## src/rtl/ch2_div_ctrl.sv

```systemverilog
// ch2_div_ctrl: run/stop sequencer, tap select and boundary tick for a 4-stage clock-enable divider.
// Define CH2_DIV_CTRL_ONESHOT_EN to make each run stop at its first tap boundary.
module ch2_div_ctrl #(
    parameter int SELW = 2,
    localparam int WIDTH = 2 ** SELW
) (
    input  logic            clk,
    input  logic            rst_n,
    input  logic            start,
    input  logic            stop,
    input  logic [SELW-1:0] sel,
    input  logic            load,
    output logic            load_ack,
    output logic [WIDTH-1:0] q,
    output logic            tick,
    output logic            busy,
    output logic [SELW-1:0] asel
);
    typedef enum logic [1:0] {IDLE, RUN, STOPPING} state_t;
    state_t state, state_n;
    logic [WIDTH-1:0] q_n, tap_mask;
    logic b, apply;
    // Low asel+1 bits of q form the active tap; all ones there marks its boundary.
    assign tap_mask = ~({WIDTH{1'b1}} << asel << 1);
    assign b = (state != IDLE) && ((q & tap_mask) == tap_mask);
    // A request held through its own ack cycle is not seen twice.
    assign apply = load && !load_ack && (state == IDLE || b);
    always_comb begin
        state_n = state;
        q_n = q + 1'b1;
        if (state == IDLE) begin
            q_n = '0;
            if (start && !stop) state_n = RUN;
        end else if (state == RUN) begin
            if (stop) state_n = STOPPING;
`ifdef CH2_DIV_CTRL_ONESHOT_EN
            if (b) begin
                q_n = '0;
                state_n = IDLE;
            end
`endif
        end else if (b) begin
            q_n = '0;
            state_n = IDLE;
        end else if (start && !stop) begin
            state_n = RUN;
        end
    end
    always_ff @(posedge clk) begin
        if (!rst_n) begin
            state <= IDLE;
            q <= '0;
            asel <= '0;
            tick <= 1'b0;
            load_ack <= 1'b0;
            busy <= 1'b0;
        end else begin
            state <= state_n;
            q <= q_n;
            tick <= b;
            load_ack <= apply;
            busy <= state_n != IDLE;
            if (apply) asel <= sel;
        end
    end
endmodule
```

## config.mk

```make
export PLATFORM = asap7
export DESIGN_NAME = ch2_div_ctrl
export DESIGN_NICKNAME = d
export VERILOG_FILES = /design/src/rtl/ch2_div_ctrl.sv
export SDC_FILE = /design/constraint.sdc
export NUM_CORES = 1
export LEC_CHECK = 0
export BUFFER_PORTS_ARGS = -buffer_cell BUFx2_ASAP7_75t_R
export CAP_MARGIN = 20
export CORE_MARGIN = 1.5
export CORE_UTILIZATION = 45
export CORNER = WC
export DETAILED_ROUTE_END_ITERATION = 7
export GPL_TIMING_DRIVEN = 0
export PLACE_DENSITY_LB_ADDON = 0.2
export REMOVE_ABC_BUFFERS = 1
export SYNTH_ARGS = -nofsm -noshare
export SYNTH_HDL_FRONTEND = slang
export SYNTH_SLANG_ARGS = --single-unit
```

## constraint.sdc

```tcl
# times in ps, capacitances in fF
create_clock -name clk -period 659 [get_ports clk]
set_clock_uncertainty 15 [all_clocks]
set_input_delay 98.85 -clock clk [delete_from_list [all_inputs] [get_ports clk]]
set_output_delay 98.85 -clock clk [all_outputs]
set_load 5 [all_outputs]
```

== Yosys cells after proc, flatten, opt, wreduce, memory -nomap -nowiden ==
Cells that the tools add are included.
Storage, ports and cells
  flip-flop bits (word level): 11
  input port bits: 7
  output and inout port bits: 9
  word-level logic and storage cells: 31
Operators by class
  $add $sub $neg: 1
  equality and inequality tests: 2
  shifts and indexed selects: 1
  mux-type cells: 7
  bitwise gates (word level): 3
  reductions and logical operators: 11
Operator list (number)
  2-bit two-way mux: 5
  4-bit two-way mux: 2
  4-bit by 1-bit adder with 4-bit output, second input constant: 1
  4-bit AND: 1
  4-bit equality test: 1
  1-bit logical AND: 4
  4-bit NOT: 1
  2-bit nonzero test: 2
  4-bit by 2-bit left shift with 3-bit output, first input constant: 1
  2-bit by 1-bit equality test with 1-bit output, second input constant: 1
  1-bit logical NOT: 2
  2-bit logical NOT: 1
  2-bit OR reduction: 1
  1-bit logical OR: 1
  1-bit NOT: 1

== Logic depth before layout (Yosys ltp) ==
  depth after elaboration: 9
  depth in mapped cells: 7
  mapped depth without buffers: 5

== Worst setup path before layout ==
No wires, ideal clock.
  path kind: flip-flop to flip-flop
  start point: register asel[1]
  end point: register asel[0]
  library setup time: 26.9 ps
  arrival: 324.6 ps
  data required time: 617.1 ps
  path slack: 292.5 ps
  stages on the path, launching flop included: 8
  path buffers: 2
  period minus slack after synthesis: 366.5 ps
  cells stage by stage: DFFHQNx1 > INVx4 > AO21x1 > AO221x1 > BUFx6f > AOI211x1 > OA211x2 > BUFx6f
Between the ends
  longest elaborated chain between the ends: 7
Ends and longest elaborated chain
  start, declared: RTL line 17  | output logic [SELW-1:0] asel
  start signal, assigned: RTL line 63  | if (apply) asel <= sel;
  4-bit by 2-bit left shift with 3-bit output *: RTL line 24  | assign tap_mask = ~({WIDTH{1'b1}} << asel << 1);
  4-bit NOT *: RTL line 24
  4-bit AND: RTL line 25  | assign b = (state != IDLE) && ((q & tap_mask) == tap_mask);
  4-bit equality test *: RTL line 25
  1-bit logical AND *: RTL line 25
  1-bit logical OR *: RTL line 27  | assign apply = load && !load_ack && (state == IDLE || b);
  1-bit logical AND *: RTL line 27
Every way passes the cells marked *; elsewhere a longest branch is shown, timed or not.
A chain may end at the register's enable or synchronous reset.

== Worst setup path after layout ==
  start point: register q[0]
  end point: output port q[0]
RTL lines
  start, declared: RTL line 14  | output logic [WIDTH-1:0] q,
  start signal, assigned: RTL line 59  | q <= q_n;
No word-level cell between the ends.

==> impl_metrics.yaml <==
global_route:
  grt_usage_pct: 3.133
  use_m3_pct: 4.944
  grt_busiest_layer: "M2"
  grt_pass1_vias: 513
  use_m2_pct: 7.464
  grt_util_m4_pct: 1.238
  grt.overflow.total: 0
  grt_max_degree: 9
  grt_first_pass_wirelength_um: 202
yosys:
  synthTopCellsByArea: "DFFHQNx1, BUFx6f, INVx1, AND2x2, AO21x1"
  synthCells: 58
  ys_ff_latch: 11
  ys.warnings.count: 1
  synth_top_cell_area_share_pct: 41.83
  synth_area_um2: 7.669
  ys_types: 22
  ys_seq_area_share_pct: 41.83
  synth_top_area_cell: "DFFHQNx1"
  synth.avg_cell_area_um2: 0.1322
worst_hold_path:
  hp-class: "in -> reg"
  hold_end: "state[0]"
  worstHoldStart: "stop"
  worstHoldPathCells: 2
status:
  status: "complete, no violations"
power:
  vdd_ir_drop_max_v: 0.0007697
  powerDensity_nw_per_um2: 3371
  total_power_uw: 31.11
  p_seq_share_pct: 53.8
  comb_power_share_pct: 15.1
  switchingPower_uw: 8.006
  leakagePower_uw: 0.1103
  internal_power_uw: 22.99
  p_clk_share_pct: 31.1
  p_sw_share_pct: 25.73
sta:
  post-route-period-util_pct: 53.23
  fin_crit_ps: 350.8
  slew_headroom_pct: 67.40
  grt_setup_unrepaired: "no"
  setup_viol: 0
  fin_hold_ws_ps: 52.81
  final.setup.tns_ps: 0
  final-max-slew-violation-count: 0
  tightest_slew_ps: 104.3
  fmax_mhz: 2851
  hold_viol: 0
clocking:
  cts_root_buf: "BUFx2"
  clock_path_buffers: 2
  hold_buffers: 0
  clk_pin_slew_ps: 31
  cts_buffers: 3
  clk_latency_ps: 57
  cts_tree: "built"
  h-tree-depth: 1
  postCtsSetupBuffers: 0
  cts_sinks: 11
  cts-resized-gates: 0
floorplan:
  num_rows: 14
  fp.coreArea_um2: 15.51
  dieHeight_um: 7.128
  num_io_pins: 16
  die_area_um2: 50.81
  initial_core_util_pct: 49.44
  die_w_um: 7.128
route:
  num_vias: 506
  drt_wl_total_um: 116
  post_drt_wl_per_cell_um: 1.160
  ant_nets: 0
  via_per_inst: 5.060
  drt_iter0_markers: 5
  dr.pass1.iters: 3
  drcViolationCount: 0
critical_path:
  crit_fanout: 5
  crit_arrival_ps: 237
  path_buf_inv: 2
  r2r_setup_slack_ps: 312
  startpoint_type: "flop"
  crit_slowest_cell: "DFFHQNx1"
  worstSetupEndpointType: "output port"
  cp.required_ps: 545
  path_cells: "INVx1, BUFx2"
  rr_startpoint: "asel[1]"
  critPathKind: "reg -> out"
  r2r_end: "asel[1]"
  cp_top_family: "flip-flops"
  cp_slowest_stage_delay_ps: 104
  r2r_cells: 5
cells_and_area:
  drive_gt1_share_pct: 43.06
  fin_nets: 80
  layout_commonest_cell: "BUFx2"
  layout_common_cells: "BUFx2, DFFHQNx1, INVx1, AO21x1, AND2x2"
  diodes: 0
  post-route-util_pct: 59.49
  fin_area_um2: 9.229
  fillers: 89
  area_growth_pct: 20.34
job:
  maxCapViolations: 0
place:
  placedInstanceArea_um2: 8.938
  portBuffers: 15
  post-dp-hpwl_um: 95.70
  place_congestion: 0.4877
-- cell type report --
type / count / area [um2] / area share (%)
Clock buffer: 4 / 0.2916 / 3.160
Inverter: 12 / 0.5832 / 6.319
Tap cell: 28 / 0.8165 / 8.847
Timing Repair Buffer: 15 / 1.094 / 11.85
Sequential cell: 11 / 3.208 / 34.76
Multi-Input combinational cell: 30 / 3.237 / 35.07
-- routing by layer --
metal  vias up  share of wire [%]  wire length (um)
M4          10                5.2                 6
M7           -                  0                 0
M1         213                  -                 -
M5           0                6.9                 8
M3          16                 42                49
M2         267                 44                51
M6           0                  0                 0
-- sequential cells by signal (all words and copies together) (netlist names) --
| register | cells |
|---|---|
| asel | 2 |
| state | 2 |
| tick | 1 |
| q | 4 |
| load_ack | 1 |
| busy | 1 |
-- worst max-delay path by stage --
stage	end	slack, ps	depth (start not counted)	start
6_report	q[0]	308	2	q[0]
5_1_grt	asel[1]	295	5	asel[1]
4_1_cts	q[0]	307	2	q[0]
3_5_place_dp	q[2]	310	5	asel[1]
3_3_place_gp	q[2]	312	5	asel[1]
2_1_floorplan	q[2]	313	5	asel[1]
-- Yosys cell counts, drive strengths merged --
master and instances:
INV 12, DFFHQN 11, BUF 5, AND2 4, AO21 4, AOI21 3, OA211 3, OR3 3
AND3 2, AOI211 2, NAND2 2, AO221 1, AO32 1, NOR2 1, OAI21 1, OR2 1
XNOR2 1, XOR2 1
-- logic make-up after synthesis --
| family | synth area share [%] |
|---|---|
| and+or+nand+nor | 14.83 |
| AOI/OAI and AO/OA | 23.19 |
| buffers and inverters | 15.97 |
| xor gates and xnor gates | 4.183 |
| DFF | 41.83 |
-- power groups by stage --
stage	sequential [uW]	clock, uW	combinational [uW]
2_1_floorplan	17.3	0	3.25
3_3_place_gp	17.3	0	4.72
3_5_place_dp	17.3	0	4.74
6_report	16.7	9.68	4.70
5_1_grt	16.7	10.2	4.98
4_1_cts	16.7	9.76	4.75
-- per-stage QoR --
stage	worst slack (ps)	cells
finish	308.2	100
global route	295.3	100
CTS	307.0	100
detailed placement	309.6	96
global placement	311.7	96
floorplan	312.6	53
Power figures use the tool's default switching activity.
